`src/rtl/pipe_reg_chain_if.sv`:
```
// Upstream handshake, per-stage hazard controls and status outputs of pipe_reg_chain.
interface pipe_reg_chain_if #(
    parameter int DATA_W = 32,
    parameter int STAGES = 4,
    parameter int CNT_W  = 16
);
    localparam int OCC_W = $clog2(STAGES + 1);

    logic                       in_valid;
    logic [DATA_W-1:0]          in_data;
    logic                       in_ready;
    logic [STAGES-1:0]          freeze;
    logic [STAGES-1:0]          flush;
    logic [STAGES-1:0]          stage_valid;
    logic [STAGES*DATA_W-1:0]   stage_data;
    logic                       out_valid;
    logic [DATA_W-1:0]          out_data;
    logic [OCC_W-1:0]           occupancy;
    logic [CNT_W-1:0]           stall_cnt;
    logic [CNT_W-1:0]           flush_cnt;

    modport master (
        output in_valid, in_data, freeze, flush,
        input  in_ready, stage_valid, stage_data, out_valid, out_data,
               occupancy, stall_cnt, flush_cnt
    );

    modport slave (
        input  in_valid, in_data, freeze, flush,
        output in_ready, stage_valid, stage_data, out_valid, out_data,
               occupancy, stall_cnt, flush_cnt
    );
endinterface

```
`src/rtl/pipe_reg_chain.sv`:
```
// Parametrised pipeline register chain with freeze/flush, bubble insertion,
// occupancy reporting and saturating stall/flush statistics.
module pipe_reg_chain #(
    parameter int                DATA_W     = 32,
    parameter int                STAGES     = 4,
    parameter logic [DATA_W-1:0] BUBBLE_VAL = '0,
    parameter int                CNT_W      = 16
) (
    input  logic            clk,
    input  logic            rst,
    pipe_reg_chain_if.slave bus
);
    localparam int               OCC_W   = $clog2(STAGES + 1);
    localparam logic [CNT_W-1:0] CNT_MAX = '1;

    logic [STAGES-1:0]             hold;
    logic [STAGES-1:0]             kill;
    logic [STAGES-1:0]             srcValid;
    logic [STAGES-1:0]             srcBubble;
    logic [STAGES-1:0][DATA_W-1:0] srcData;
    logic                          anyFreeze;
    logic                          anyFlush;

    logic [STAGES-1:0]             valid_q, valid_d;
    logic [STAGES-1:0][DATA_W-1:0] data_q, data_d;
    logic [CNT_W-1:0]              stallCnt_q, stallCnt_d;
    logic [CNT_W-1:0]              flushCnt_q, flushCnt_d;
    logic [OCC_W-1:0]              occupancy;

    // A freeze or flush at any register also governs every register upstream of it.
    always_comb begin
        hold = '0;
        kill = '0;
        for (int i = 0; i < STAGES; i++) begin
            hold[i] = |(bus.freeze >> i);
            kill[i] = |(bus.flush >> i);
        end
    end

    assign anyFreeze = |bus.freeze;
    assign anyFlush  = |bus.flush;

    assign srcValid  = {valid_q[STAGES-2:0], bus.in_valid};
    assign srcData   = {data_q[STAGES-2:0], bus.in_data};
    assign srcBubble = {hold[STAGES-2:0], 1'b0};

    always_comb begin
        valid_d = valid_q;
        data_d  = data_q;
        for (int i = 0; i < STAGES; i++) begin
            if (kill[i] || (!hold[i] && srcBubble[i])) begin
                valid_d[i] = 1'b0;
                data_d[i]  = BUBBLE_VAL;
            end else if (!hold[i]) begin
                valid_d[i] = srcValid[i];
                data_d[i]  = srcData[i];
            end
        end
    end

    always_comb begin
        stallCnt_d = stallCnt_q;
        flushCnt_d = flushCnt_q;
        if (anyFreeze && (stallCnt_q != CNT_MAX)) stallCnt_d = stallCnt_q + CNT_W'(1);
        if (anyFlush  && (flushCnt_q != CNT_MAX)) flushCnt_d = flushCnt_q + CNT_W'(1);
    end

    always_ff @(posedge clk or negedge rst) begin
        if (!rst) begin
            valid_q    <= '0;
            data_q     <= {STAGES{BUBBLE_VAL}};
            stallCnt_q <= '0;
            flushCnt_q <= '0;
        end else begin
            valid_q    <= valid_d;
            data_q     <= data_d;
            stallCnt_q <= stallCnt_d;
            flushCnt_q <= flushCnt_d;
        end
    end

    always_comb begin
        occupancy = '0;
        for (int i = 0; i < STAGES; i++) begin
            occupancy = occupancy + OCC_W'(valid_q[i]);
        end
    end

    // An entry offered during a flush is reported consumed and dropped (wrong-path kill).
    assign bus.in_ready    = !hold[0] || anyFlush;
    assign bus.stage_valid = valid_q;
    assign bus.stage_data  = data_q;
    assign bus.out_valid   = valid_q[STAGES-1];
    assign bus.out_data    = data_q[STAGES-1];
    assign bus.occupancy   = occupancy;
    assign bus.stall_cnt   = stallCnt_q;
    assign bus.flush_cnt   = flushCnt_q;
endmodule

```
`src/flat_wrapper.sv`:
```
// flat-port wrapper written by rule: the top's interface ports become plain ports
module pipe_reg_chain_flat 
#(
    parameter int                DATA_W     = 32,
    parameter int                STAGES     = 4,
    parameter logic [DATA_W-1:0] BUBBLE_VAL = '0,
    parameter int                CNT_W      = 16
)
  (clk, rst, bus_in_valid, bus_in_data, bus_freeze, bus_flush, bus_in_ready, bus_stage_valid, bus_stage_data, bus_out_valid, bus_out_data, bus_occupancy, bus_stall_cnt, bus_flush_cnt);
  pipe_reg_chain_if #(.DATA_W(DATA_W), .STAGES(STAGES), .CNT_W(CNT_W)) bus_i ();
  input  logic clk;
  input  logic rst;
  input wire logic [$bits(bus_i.in_valid)-1:0] bus_in_valid;
  input wire logic [$bits(bus_i.in_data)-1:0] bus_in_data;
  input wire logic [$bits(bus_i.freeze)-1:0] bus_freeze;
  input wire logic [$bits(bus_i.flush)-1:0] bus_flush;
  output wire logic [$bits(bus_i.in_ready)-1:0] bus_in_ready;
  output wire logic [$bits(bus_i.stage_valid)-1:0] bus_stage_valid;
  output wire logic [$bits(bus_i.stage_data)-1:0] bus_stage_data;
  output wire logic [$bits(bus_i.out_valid)-1:0] bus_out_valid;
  output wire logic [$bits(bus_i.out_data)-1:0] bus_out_data;
  output wire logic [$bits(bus_i.occupancy)-1:0] bus_occupancy;
  output wire logic [$bits(bus_i.stall_cnt)-1:0] bus_stall_cnt;
  output wire logic [$bits(bus_i.flush_cnt)-1:0] bus_flush_cnt;
  assign bus_i.in_valid = bus_in_valid;
  assign bus_i.in_data = bus_in_data;
  assign bus_i.freeze = bus_freeze;
  assign bus_i.flush = bus_flush;
  assign bus_in_ready = bus_i.in_ready;
  assign bus_stage_valid = bus_i.stage_valid;
  assign bus_stage_data = bus_i.stage_data;
  assign bus_out_valid = bus_i.out_valid;
  assign bus_out_data = bus_i.out_data;
  assign bus_occupancy = bus_i.occupancy;
  assign bus_stall_cnt = bus_i.stall_cnt;
  assign bus_flush_cnt = bus_i.flush_cnt;
  pipe_reg_chain #(.DATA_W(DATA_W), .STAGES(STAGES), .BUBBLE_VAL(BUBBLE_VAL), .CNT_W(CNT_W)) u_core (.clk(clk), .rst(rst), .bus(bus_i));
endmodule
```
`config.mk`:
```
export PLATFORM = ihp-sg13g2
export DESIGN_NAME = pipe_reg_chain_flat
export DESIGN_NICKNAME = d
export VERILOG_FILES = /design/src/rtl/pipe_reg_chain_if.sv /design/src/rtl/pipe_reg_chain.sv /design/src/flat_wrapper.sv
export SDC_FILE = /design/constraint.sdc
export NUM_CORES = 1
export LEC_CHECK = 0
export BUFFER_PORTS_ARGS = -buffer_cell sg13g2_buf_1
export CAP_MARGIN = 20
export CORE_ASPECT_RATIO = 0.6
export CORE_MARGIN = 20
export CORE_UTILIZATION = 30
export DETAILED_ROUTE_END_ITERATION = 12
export PLACE_DENSITY_LB_ADDON = 0.2
export SYNTH_ARGS = -nofsm -noshare
export SYNTH_HDL_FRONTEND = slang
export SYNTH_SLANG_ARGS = --single-unit
```
`constraint.sdc`:
```
create_clock -name clk -period 3.3 [get_ports clk]
set_input_delay 0.66 -clock clk [delete_from_list [all_inputs] [get_ports clk]]
set_output_delay 0.66 -clock clk [all_outputs]
set_load 0.01 [all_outputs]
```
==> summary.md, run 1 <==
| Metric | Value |
|---|---|
| Main synth FF type | `dfrbpq_1` |
| Fraction of layout cells with a size suffix above 1 | `slightly above 6%` |
| Total negative setup slack | `0 ns` |
| Reg clk slew, reported paths | `around 0.02 ns` |
| Root Driver | `buf_8` |
| Status | `complete, but fails checks` |
| Worst path arrival time | `roughly 1.4 ns` |
| Max-fanout violation count | `1` |
| Final worst path period share | `61.5%` |
| Post-place instance area | `around 0.014 mm²` |
| Final setup skew | `around 0.0074 ns` |
| Slowest cell on crit path | `or4_1` |
| Crit. End Element | `primary output` |
| Metal2 wire length | `around 16,000 µm` |
| RSZ-0062 raised after global routing | `false` |
| Vias in the first global route | `6,149` |
| Placement Rows | `41` |
| Worst path buffer plus inverter count | `3` |
| Gr ovfl total | `0` |
| Dpl ws | `about 1.1 ns` |
| DR WL Metal3 | `16,500 µm` |
| Final setup violation count | `0` |
| Die area | `~0.06 mm²` |
| Fin area | `0.0158 mm²` |
| Syn Inst Count | `669` |
| Io pins | `about 240` |
| Failing checks | `max-fanout violations` |
| Crit-path max cell delay | `about 0.25 ns` |
| Sequential cell area | `around 0.0080 mm²` |
| Drt drc | `0` |
| Hold Path Class | `flip-flop to flip-flop` |
| LEAKAGE | `roughly 1.6 µW` |
| First-pass GRT wire length | `48,400 µm` |
| Critical path's top delay family | `buffers and inverters` |
| Maximum vdd drop | `~4.5 mV` |
| Vias/cell | `a little under 6` |
| GP Congestion | `~0.6` |
| Final ANT Viol Nets | `0` |
| Relative slew slack | `between 70% and 80%` |
| Yosys Warn Count | `1` |
| Multi-input gate area | `0.00331 mm²` |
| Post-CTS Setup Repair Bufs | `0` |
| Count of cell types in the netlist | `30` |
| Fmax | `493 MHz` |
| Initial core utilization | `30.6%` |
| Chip width | `303 µm` |
| Die Y | `198 µm` |
| Slack of the critical path | `1.27 ns` |
| FF+latch count, synth | `164` |
| Final Hold Fails | `0` |
| Worst skew pair latency | `roughly 0.37 ns` |
| TritonCTS clock tree | `built` |
| Cell Chain, Critical Path | `buf_1 > or4_1 > buf_1 > nand2_1 > buf_1` |
| Antenna violations before repair | `0` |
| CP Class | `input pin to primary output` |
| Final Max Tran Viols | `0` |
| Placed cell count | `between 900 and 1k` |
| Max Cap Viol | `0` |
| Mapped Area | `0.0125 mm²` |
| DR iter-0 viols | `159` |
| Tap Cells | `0` |
| CP required | `about 2.6 ns` |
| Total Routed Length | `roughly 33,000 µm` |
| Maximum net fanout on the critical path | `8` |
| CTS resizes | `0` |
| Slew @ Worst Pin | `between 0.6 and 0.7 ns` |
| Mean post-synth cell area | `between 15 and 20 µm²` |
| Cell area power density | `about 340 mW/mm²` |
| Setup crit start kind | `input pin` |
| Diodes inserted | `0` |
| CP dominant cell by count | `buf_1` |
| Fill cell count | `roughly 2.6k` |
| Syn nets | `around 700` |
| CTS Sinks | `about 160` |
| Vias | `roughly 5.7k` |
| P&R area growth vs syn | `26.3%` |
| Post-layout min period | `just over 2 ns` |
| H-tree levels | `5` |
| Total CTS buffers | `49` |
| Core area | `between 0.04 and 0.05 mm²` |
| Post-Layout Cell Count | `~1,000` |
| Routed wire length per instance | `between 30 and 40 µm` |
| Tot GR Track Use | `under 10%` |
| Utilization after layout | `38.7%` |
| Sequential area share after synthesis | `approximately 64%` |
| # port buffers | `around 240` |
| CTS Hold Buffers Added | `0` |
| Pin count of the biggest net entering global routing | `17` |
| Clock Path Buffers | `3` |
| Drt pass-1 iters | `4` |
| Dpl hpwl | `25,900 µm` |
| Total Nets Final | `between 1k and 1.5k` |
| Metal4 wire length | `between 150 and 200 µm` |
==> layout by cell type, fill, tap and decap left out, types with 3 or more instances in the layout <==
cell,synthesis,layout
buf_1,64,319
dfrbpq_1,164,164
inv_1,103,107
a22oi_1,100,100
nand2_1,79,79
a21oi_1,46,46
buf_8,4,33
buf_16,0,16
nor2_1,14,14
nand3_1,13,13
xnor2_1,12,12
nand4_1,11,11
nor3_1,10,10
and2_1,8,8
xor2_1,7,7
and4_1,4,4
a21o_1,4,4
nor3_2,4,4
or2_1,3,3
nor4_2,3,3
mux2_1,3,3
==> logic make-up (layout without fill, tap and decap cells) <==
kind of cell	count (synthesis)	in the layout	synth area share [%]
AOI/OAI and AO/OA	150	150	12.4
buffers and inverters	173	477	9.16
muxes	3	3	0.436
DFF	164	164	64.4
and+or+nand+nor	160	160	11.4
xor gates and xnor gates	19	19	2.21
==> cell usage after synthesis (all sizes together), types with 5 or more instances <==
cell type  count  area share, %
nand4         11           0.96
nor4           5           0.70
a22oi        100            8.7
nor3          14            1.3
xor2           7           0.81
nor2          14           0.81
nand2         79            4.6
inv          103            4.5
and2           8           0.58
xnor2         12            1.4
buf           70            4.7
dfrbpq       164             64
a21oi         46            3.3
nand3         13           0.95
==> flip-flops by register name, summed over array words and instances, names as in the netlist <==
name	cells
u_core.bus.stage_data	96
u_core.bus.flush_cnt	16
u_core.bus.stage_valid	4
u_core.bus.stall_cnt	16
u_core.bus.out_data	32
==> worst reg2reg max path: cells and delay by family (launching register included) <==
family / cells / stage delay, ns
multiplexers: 1 / 0.16
AND/OR/NAND/NOR: 3 / 0.74
flip-flops: 1 / 0.24
==> report_power, final <==
part / switching [µW] / total (µW) / internal [µW]
sequential: 90.3 / 2930 / 2840
clock: 673 / 2120 / 1440
combinational: 201 / 318 / 117
total: 964 / 5360 / 4400
==> stage by stage <==
| stage | total power, µW | hold WS (ns) |
|---|---|---|
| floorplan | 3110 | 0.291 |
| global placement | 3280 | 0.283 |
| detailed placement | 3280 | 0.288 |
| CTS | 5400 | 0.295 |
| global route | 5550 | 0.302 |
| finish | 5360 | 0.291 |
==> per-layer routing <==
layer,vias up,part of all wire (%),GRT usage (%)
Metal1,2967,-,-
Metal5,-,0,0
Metal4,0,0.47,0
Metal2,2658,49,15.8
Metal3,25,51,13.1
==> final timing paths <==
check                                                     startpoint                                    end  slack [ns]  cells after the start
worst min-delay path            u_core.bus.flush_cnt[10]$_DFFE_PN0P_   u_core.bus.flush_cnt[10]$_DFFE_PN0P_        0.29                      1
max in group asynchronous                                        rst  u_core.bus.stage_data[67]$_DFFE_PN0P_        1.88                      4
worst max-delay path                                   bus_freeze[3]                           bus_in_ready        1.27                      5
worst min register to register  u_core.bus.flush_cnt[10]$_DFFE_PN0P_   u_core.bus.flush_cnt[10]$_DFFE_PN0P_        0.29                      1
min in group asynchronous                                        rst    u_core.bus.flush_cnt[2]$_DFFE_PN0P_        0.75                      2
worst max register to register   u_core.bus.flush_cnt[1]$_DFFE_PN0P_   u_core.bus.flush_cnt[14]$_DFFE_PN0P_        2.04                      4
==> area by class of cell <==
type / instances / area share (%)
clock buffers: 49 / 9.54
inverters: 103 / 3.56
clock inverters: 4 / 0.138
multi-input cells: 332 / 21.0
repair buffers: 321 / 14.8
flip-flops and latches: 164 / 51.0
Power figures use the tool's default switching activity.
==> run 2, diff against run 1 <==
--- a/config.mk
+++ b/config.mk
@@ -5,6 +5,7 @@
 export SDC_FILE = /design/constraint.sdc
 export NUM_CORES = 1
 export LEC_CHECK = 0
+export ABC_AREA = 1
 export BUFFER_PORTS_ARGS = -buffer_cell sg13g2_buf_1
 export CAP_MARGIN = 20
 export CORE_ASPECT_RATIO = 0.6
==> constraint.sdc (replaced) <==
create_clock -name clk -period 1.8 [get_ports clk]
set_input_delay 0.36 -clock clk [delete_from_list [all_inputs] [get_ports clk]]
set_output_delay 0.36 -clock clk [all_outputs]
set_load 0.01 [all_outputs]
==> run 2 against run 1 <==
The flow still finishes with violations (max-fanout violations). Critical path type is now flip-flop to flip-flop. Largest power group unchanged. Count of clock-buffer cells in the layout stayed put. First-iteration DRC count up 11%. Critical endpoint is now u_core.bus.flush_cnt[2]$_DFFE_PN0P_. Wire length is 4.9% higher. Setup slack got worse by 1.1 ns. Via count is 8.8% higher.
==> summary.md, run 2 <==
| Metric | Value |
|---|---|
| Area contributors post-synth | `dfrbpq_1 (61%), o21ai_1 (9.4%), nand2_1 (8.5%)` |
| Fmax | `between 600 and 700 MHz` |
| Internal power | `approximately 8000 µW` |
| Drt drc | `0` |
| Count of cell types in the netlist | `22` |
| Worst Hold Slack | `~0.15 ns` |
| Maximum vdd drop | `around 6.4 mV` |
| Tap Cells | `0` |
| Multi-input gate area | `roughly 0.0039 mm²` |
| Post-layout min period | `1.65 ns` |
| Status | `complete, but fails checks` |
| Crit-path max cell delay | `roughly 0.19 ns` |
| Hold wc startpoint | `bus_in_data[0]` |
| Commonest non-fill, non-tap cell in the layout | `buf_1` |
| Final Hold Fails | `0` |
| Final ANT Viol Nets | `0` |
| Diodes inserted | `0` |
| Initial core utilization | `a little under a third` |
| Failing checks | `max-fanout violations` |
| Max FFs per register | `96` |
| Flop pwr share | `a little over half` |
| Io pins | `approximately 240` |
| Yosys Warn Count | `1` |
| Setup crit start kind | `flip-flop` |
| Syn Inst Count | `790` |
| Worst path arrival time | `about 1.9 ns` |
| Slowest cell on crit path | `dfrbpq_1` |
| Vias in the first global route | `about 6.7k` |
| Pin count of the biggest net entering global routing | `17` |
| # port buffers | `243` |
| Total Nets Final | `~1.2k` |
| Synth area leader | `dfrbpq_1` |
| Vias/cell | `5.44` |
| Main synth FF type | `dfrbpq_1` |
| P&R area growth vs syn | `29.0%` |
| Vias | `a little over 6k` |
| CP dominant cell by count | `nand2_2` |
| Chip width | `about 310 µm` |
| Dpl hpwl | `27,700 µm` |
| Syn nets | `roughly 830` |
| Sequential area share after synthesis | `slightly above 60%` |
| Root Driver | `buf_8` |
| Die area | `roughly 0.062 mm²` |
| Hold Path Class | `input pin to flip-flop` |
| Slew @ Worst Pin | `0.374 ns` |
| Final worst path period share | `around 92%` |
| Crit path from | `u_core.bus.flush_cnt[1]$_DFFE_PN0P_` |
| Routed wire length per instance | `30.3 µm` |
| CP required | `just over 2 ns` |
| H-tree levels | `5` |
| CTS Sinks | `roughly 160` |
| Total Routed Length | `34,300 µm` |
| Max-fanout violation count | `1` |
| Mean post-synth cell area | `16.6 µm²` |
| Critical path's top delay family | `simple AND/OR/NAND/NOR gates` |
| Reg clk slew, reported paths | `around 0.030 ns` |
| Total CTS buffers | `49` |
| LEAKAGE | `around 1.7 µW` |
| DR WL Metal3 | `roughly 17,000 µm` |
| Synth top area share | `around three fifths` |
| P_sw | `around 1600 µW` |
| Die Y | `a little over 200 µm` |
| Most common cell in the synthesized netlist | `dfrbpq_1` |
| Fraction of layout cells with a size suffix above 1 | `a little under a tenth` |
| CP Class | `flip-flop to flip-flop` |
| Final Max Tran Viols | `0` |
| Antenna violations before repair | `0` |
| Clock power frac | `about two fifths` |
| Placement Rows | `42` |
| Core area | `between 0.04 and 0.05 mm²` |
| Cell Chain, Critical Path | `nand2_2 > nor2b_2 > nand2_2 > nor2b_2 > nand2_2 > nor2b_2 > nand2_2 > nor2b_2 > nand4_1 > nor3_2 > nand2_2 > nand2_2 > buf_8 > nand2_1 > nand2_1` |
| Mapped Area | `roughly 0.013 mm²` |
| Post-Layout Cell Count | `~1.1k` |
| FF+latch count, synth | `about 160` |
| First-pass GRT wire length | `between 50,000 and 60,000 µm` |
| Metal2 wire length | `17,000 µm` |
| Clock Path Buffers | `3` |
| Final setup violation count | `0` |
| Maximum net fanout on the critical path | `8` |
| Placed cell count | `about 1.1k` |
| Tot GR Track Use | `under 10%` |
| Worst skew pair latency | `0.37 ns` |
| DR iter-0 viols | `between 150 and 200` |
| Final setup skew | `0.00445 ns` |
| CTS Hold Buffers Added | `0` |
| Gr ovfl total | `0` |
| Crit. End Element | `flip-flop` |
| Reg2reg start | `u_core.bus.flush_cnt[1]$_DFFE_PN0P_` |
| Part of the power in combinational logic | `under 10%` |
| Metal4 wire length | `approximately 270 µm` |
| Relative slew slack | `a little under nine tenths` |
| Sequential cell area | `0.00803 mm²` |
| Commonest non-fill, non-tap cells in the layout | `buf_1 (316), dfrbpq_1 (164), nand2_1 (150), o21ai_1 (136), inv_1 (122)` |
| TritonCTS clock tree | `built` |
| Fill cell count | `about 2.7k` |
| Drt pass-1 iters | `4` |
| Post-synth top cells | `dfrbpq_1 (164), nand2_1 (153), o21ai_1 (136), inv_1 (118), nand3_1 (79)` |
| Cell area power density | `573 mW/mm²` |
| GP Congestion | `around 0.58` |
| Worst path buffer plus inverter count | `1` |
| Sw Share | `between 10% and 20%` |
| Max Cap Viol | `0` |
-- run 2: cell count changes after synthesis, sizes merged, moves of 16 or more --
cell and change:
o21ai +136, a22oi -100, nand2 +79, nand3 +66, a21oi -38, inv +16
-- run 2: logic make-up (layout without fill, tap and decap cells) --
| family | Yosys count | count (layout) | synth area share (%) |
|---|---|---|---|
| flip-flops | 164 | 164 | 61.4 |
| XOR/XNOR | 21 | 21 | 2.33 |
| AO/OA/AOI/OAI | 144 | 144 | 9.98 |
| buffers and inverters | 188 | 529 | 9.25 |
| AND/OR/NAND/NOR | 273 | 273 | 17.1 |
-- run 2: what timing repair did --
| item | CTS | global route |
|---|---|---|
| setup buffers | 0 | 1 |
| setup endpoints to repair | 0 | 14 |
| gates resized for setup | 0 | 4 |
-- run 2: worst register-to-register path: stages, from the launching register on --
cell	delay, ns
dfrbpq_1	0.19
nand2_2	0.07
nor2b_2	0.09
nand2_2	0.08
nor2b_2	0.08
nand2_2	0.07
nor2b_2	0.08
nand2_2	0.09
nor2b_2	0.08
nand4_1	0.18
nor3_2	0.15
nand2_2	0.11
nand2_2	0.07
buf_8	0.09
nand2_1	0.05
nand2_1	0.04
-- run 2: per-stage QoR --
| stage | area, µm² | power (µW) | setup WS [ns] | TNS [ns] | util (%) |
|---|---|---|---|---|---|
| after floorplan | 13100 | 5580 | 0.142 | 0 | - |
| after global placement | 15300 | 5860 | 0.112 | 0 | 35.9 |
| after detailed placement | 15300 | 5870 | 0.0992 | 0 | 35.9 |
| after CTS | 16900 | 9740 | 0.0939 | 0 | 39.4 |
| after global routing | 16900 | 9990 | -0.00542 | -0.00643 | 39.5 |
| final | 16900 | 9670 | 0.149 | 0 | 39.5 |
-- run 2: power by group through the flow --
stage | combinational (µW) | clock [µW] | sequential (µW)
finish | 588 | 3860 | 5230
global route | 662 | 4090 | 5240
CTS | 599 | 3920 | 5230
detailed placement | 593 | 0 | 5270
global placement | 595 | 0 | 5270
floorplan | 283 | 0 | 5300
-- run 2: area by class of cell --
class | count | share of cell area, %
Timing Repair Buffer | 357 | 16.7
Multi-Input combinational cell | 438 | 22.8
Clock buffer | 49 | 8.91
Sequential cell | 164 | 47.6
Inverter | 119 | 3.87
Clock inverter | 4 | 0.129
-- run 2: worst paths after layout --
check,end,slack (ns),cells after the start
worst max-delay path,u_core.bus.flush_cnt[2]$_DFFE_PN0P_,0.15,15
worst min-delay path,u_core.bus.stage_data[0]$_DFFE_PN0P_,0.15,3
worst max register to register,u_core.bus.flush_cnt[2]$_DFFE_PN0P_,0.15,15
worst min register to register,u_core.bus.stage_data[44]$_DFFE_PN0P_,0.30,2
max in group asynchronous,u_core.bus.stage_data[31]$_DFFE_PN0P_,0.84,4
min in group asynchronous,u_core.bus.stage_data[87]$_DFFE_PN0P_,0.62,2
-- run 2: per-layer routing --
layer   track usage (%)  share of wire (%)
Metal5                0                  0
Metal4                0               0.79
Metal3             13.1                 50
Metal2             16.0                 50
==> run 3, diff against run 2 <==
--- a/config.mk
+++ b/config.mk
@@ -8,7 +8,7 @@
 export ABC_AREA = 1
 export BUFFER_PORTS_ARGS = -buffer_cell sg13g2_buf_1
 export CAP_MARGIN = 20
-export CORE_ASPECT_RATIO = 0.6
+export CORE_ASPECT_RATIO = 1.4
 export CORE_MARGIN = 20
 export CORE_UTILIZATION = 30
 export DETAILED_ROUTE_END_ITERATION = 12
==> run 3 against run 2 <==
Critical path type is now input pin to primary output. Non-clock buffer count down 2. Sequential power about the same. Final area is the same. Wire length shrank 0.69%. Global-route usage increased by 0.18 points. Setup slack improved by 0.017 ns. The run still ends with max-fanout violations unresolved. Count of clock-buffer cells in the layout unchanged. Largest cell class unchanged. Combinational power is 1% lower. Register-to-register slack improved by 0.05 ns.
==> summary.md, run 3 (same netlist as run 2, synthesis figures left out) <==
| Metric | Value |
|---|---|
| Drt drc | `0` |
| CP Class | `input pin to primary output` |
| Total Nets Final | `1,170` |
| Worst path arrival time | `~1.3 ns` |
| First-pass GRT wire length | `50,300 µm` |
| Cell area power density | `around 570 mW/mm²` |
| Crit-path max cell delay | `0.14 ns` |
| Maximum net fanout on the critical path | `7` |
| Fill cell count | `~2.7k` |
| Status | `complete, but fails checks` |
| Vias/cell | `5.40` |
| Reg clk slew, reported paths | `around 0.03 ns` |
| Pin count of the biggest net entering global routing | `17` |
| Multi-input gate area | `approximately 0.0038 mm²` |
| Max Cap Viol | `0` |
| TritonCTS clock tree | `built` |
| Placement Rows | `64` |
| Drt pass-1 iters | `4` |
| Sequential cell area | `around 0.008 mm²` |
| Vias in the first global route | `6,483` |
| Total CTS buffers | `a little under 50` |
| Die Y | `about 290 µm` |
| Dpl hpwl | `around 28,000 µm` |
| Final Hold Fails | `0` |
| Post-layout min period | `~1.6 ns` |
| Routed wire length per instance | `approximately 30 µm` |
| Gr ovfl total | `0` |
| Slowest cell on crit path | `inv_1` |
| Post-Layout Cell Count | `1,129` |
| Final Max Tran Viols | `0` |
| P&R area growth vs syn | `29.0%` |
| Vias | `6,101` |
| Cell Chain, Critical Path | `buf_1 > nor2_1 > inv_1 > nor2_1 > inv_1 > nor2_1 > inv_2 > nor2_1 > inv_1 > buf_1` |
| Final setup violation count | `0` |
| Fin area | `about 0.017 mm²` |
| Root Driver | `buf_8` |
| Chip width | `around 220 µm` |
| Placed cell count | `1,073` |
| CP required | `1.44 ns` |
| Final setup skew | `0.00892 ns` |
| Initial core utilization | `about 30%` |
| Tap Cells | `0` |
| Tot GR Track Use | `around 7.4%` |
| Io pins | `244` |
| Die area | `just over 0.06 mm²` |
| Total Routed Length | `34,000 µm` |
| Hold Path Class | `input pin to flip-flop` |
| Fmax | `between 600 and 700 MHz` |
| # port buffers | `243` |
| Slew @ Worst Pin | `~0.37 ns` |
| H-tree levels | `5` |
| CTS Sinks | `164` |
| Total negative setup slack | `0 ns` |
| Worst Hold Slack | `roughly 0.14 ns` |
| Setup crit start kind | `input pin` |
| Worst path buffer plus inverter count | `6` |
| Commonest non-fill, non-tap cells in the layout | `buf_1 (321), dfrbpq_1 (164), nand2_1 (152), o21ai_1 (136), inv_1 (121)` |
| Relative slew slack | `between 80% and 90%` |
| Final ANT Viol Nets | `0` |
| Antenna violations before repair | `0` |
| Max-fanout violation count | `1` |
| Clock Path Buffers | `3` |
| CTS Hold Buffers Added | `0` |
| Post-place instance area | `~0.015 mm²` |
| GP Congestion | `about 0.56` |
| CP dominant cell by count | `nor2_1` |
| Max FFs per register | `96` |
| Failing checks | `max-fanout violations` |
| Critical path's top delay family | `buffers and inverters` |
| Slack of the critical path | `about 0.17 ns` |
| Commonest non-fill, non-tap cell in the layout | `buf_1` |
| Final worst path period share | `about nine tenths` |
| Maximum vdd drop | `roughly 17 mV` |
| Crit. End Element | `primary output` |
| Fraction of layout cells with a size suffix above 1 | `around 8.9%` |
| Diodes inserted | `0` |
| Worst skew pair latency | `between 0.3 and 0.4 ns` |
| LEAKAGE | `approximately 1.7 µW` |
| DR iter-0 viols | `roughly 290` |
| Core area | `0.0426 mm²` |
| Dpl ws | `just over 0.09 ns` |
## run 3: cell count changes in the layout (fill, tap and decap cells not counted)
cell	delta
buf_1	+5
buf_2	-8
buf_4	-2
buf_8	+3
inv_1	-1
inv_2	+1
nand2_1	+2
nand2_2	-2
## run 3: final timing paths
kind                       depth (start not counted)                                  start                                    end  slack [ns]
min in group asynchronous                          2                                    rst   u_core.bus.flush_cnt[12]$_DFFE_PN0P_        0.51
min                                                3                         bus_in_data[6]   u_core.bus.stage_data[6]$_DFFE_PN0P_        0.14
max                                               10                           bus_flush[3]                           bus_in_ready        0.17
max in group asynchronous                          3                                    rst  u_core.bus.stage_data[70]$_DFFE_PN0P_        0.90
min reg2reg                                        2  u_core.bus.stage_data[63]$_DFFE_PN0P_  u_core.bus.stage_data[63]$_DFFE_PN0P_        0.30
max reg2reg                                       11    u_core.bus.stall_cnt[1]$_DFFE_PN0P_    u_core.bus.stall_cnt[6]$_DFFE_PN0P_        0.20
## run 3: stage by stage
step	total power (µW)	util (%)
4_1_cts	9740	39.5
6_report	9670	39.6
5_1_grt	9970	39.6
2_1_floorplan	5580	-
3_3_place_gp	5860	36.0
3_5_place_dp	5870	36.0
## run 3: final cells by class
| cell class | count | area share [%] |
|---|---|---|
| clock inverters | 4 | 0.129 |
| flip-flops and latches | 164 | 47.6 |
| repair buffers | 355 | 16.7 |
| multi-input cells | 438 | 22.8 |
| clock buffers | 49 | 8.91 |
| inverters | 119 | 3.88 |
## run 3: power breakdown
part	internal (µW)	total (µW)	switching, µW
Sequential	5140	5240	100
Clock	2640	3850	1210
Combinational	264	580	316
Total	8040	9670	1630
## run 3: worst reg2reg max path, stage delays in order, from the launching register on
cell and delay (ns):
dfrbpq_1 0.23, nand2_2 0.10, nor3_2 0.09, nand4_1 0.16, nor3_2 0.11, nand4_1 0.18, buf_1 0.12, nor3_2 0.09
nand3_1 0.13, buf_2 0.15, nand3_1 0.05, nand2_1 0.06
## run 3: timing repair
item / 4_1_cts / 5_1_grt
setup buffers: 0 / 3
setup endpoints to repair: 0 / 27
resized for setup: 0 / 3
## run 3: routing by layer
| layer | GRT usage, % | vias up | wire length [µm] |
|---|---|---|---|
| Metal2 | 19.1 | 2755 | 18800 |
| Metal3 | 11.3 | 47 | 14900 |
| Metal1 | - | 3299 | - |
| Metal4 | 0 | 0 | 351 |
| Metal5 | 0 | - | 0 |
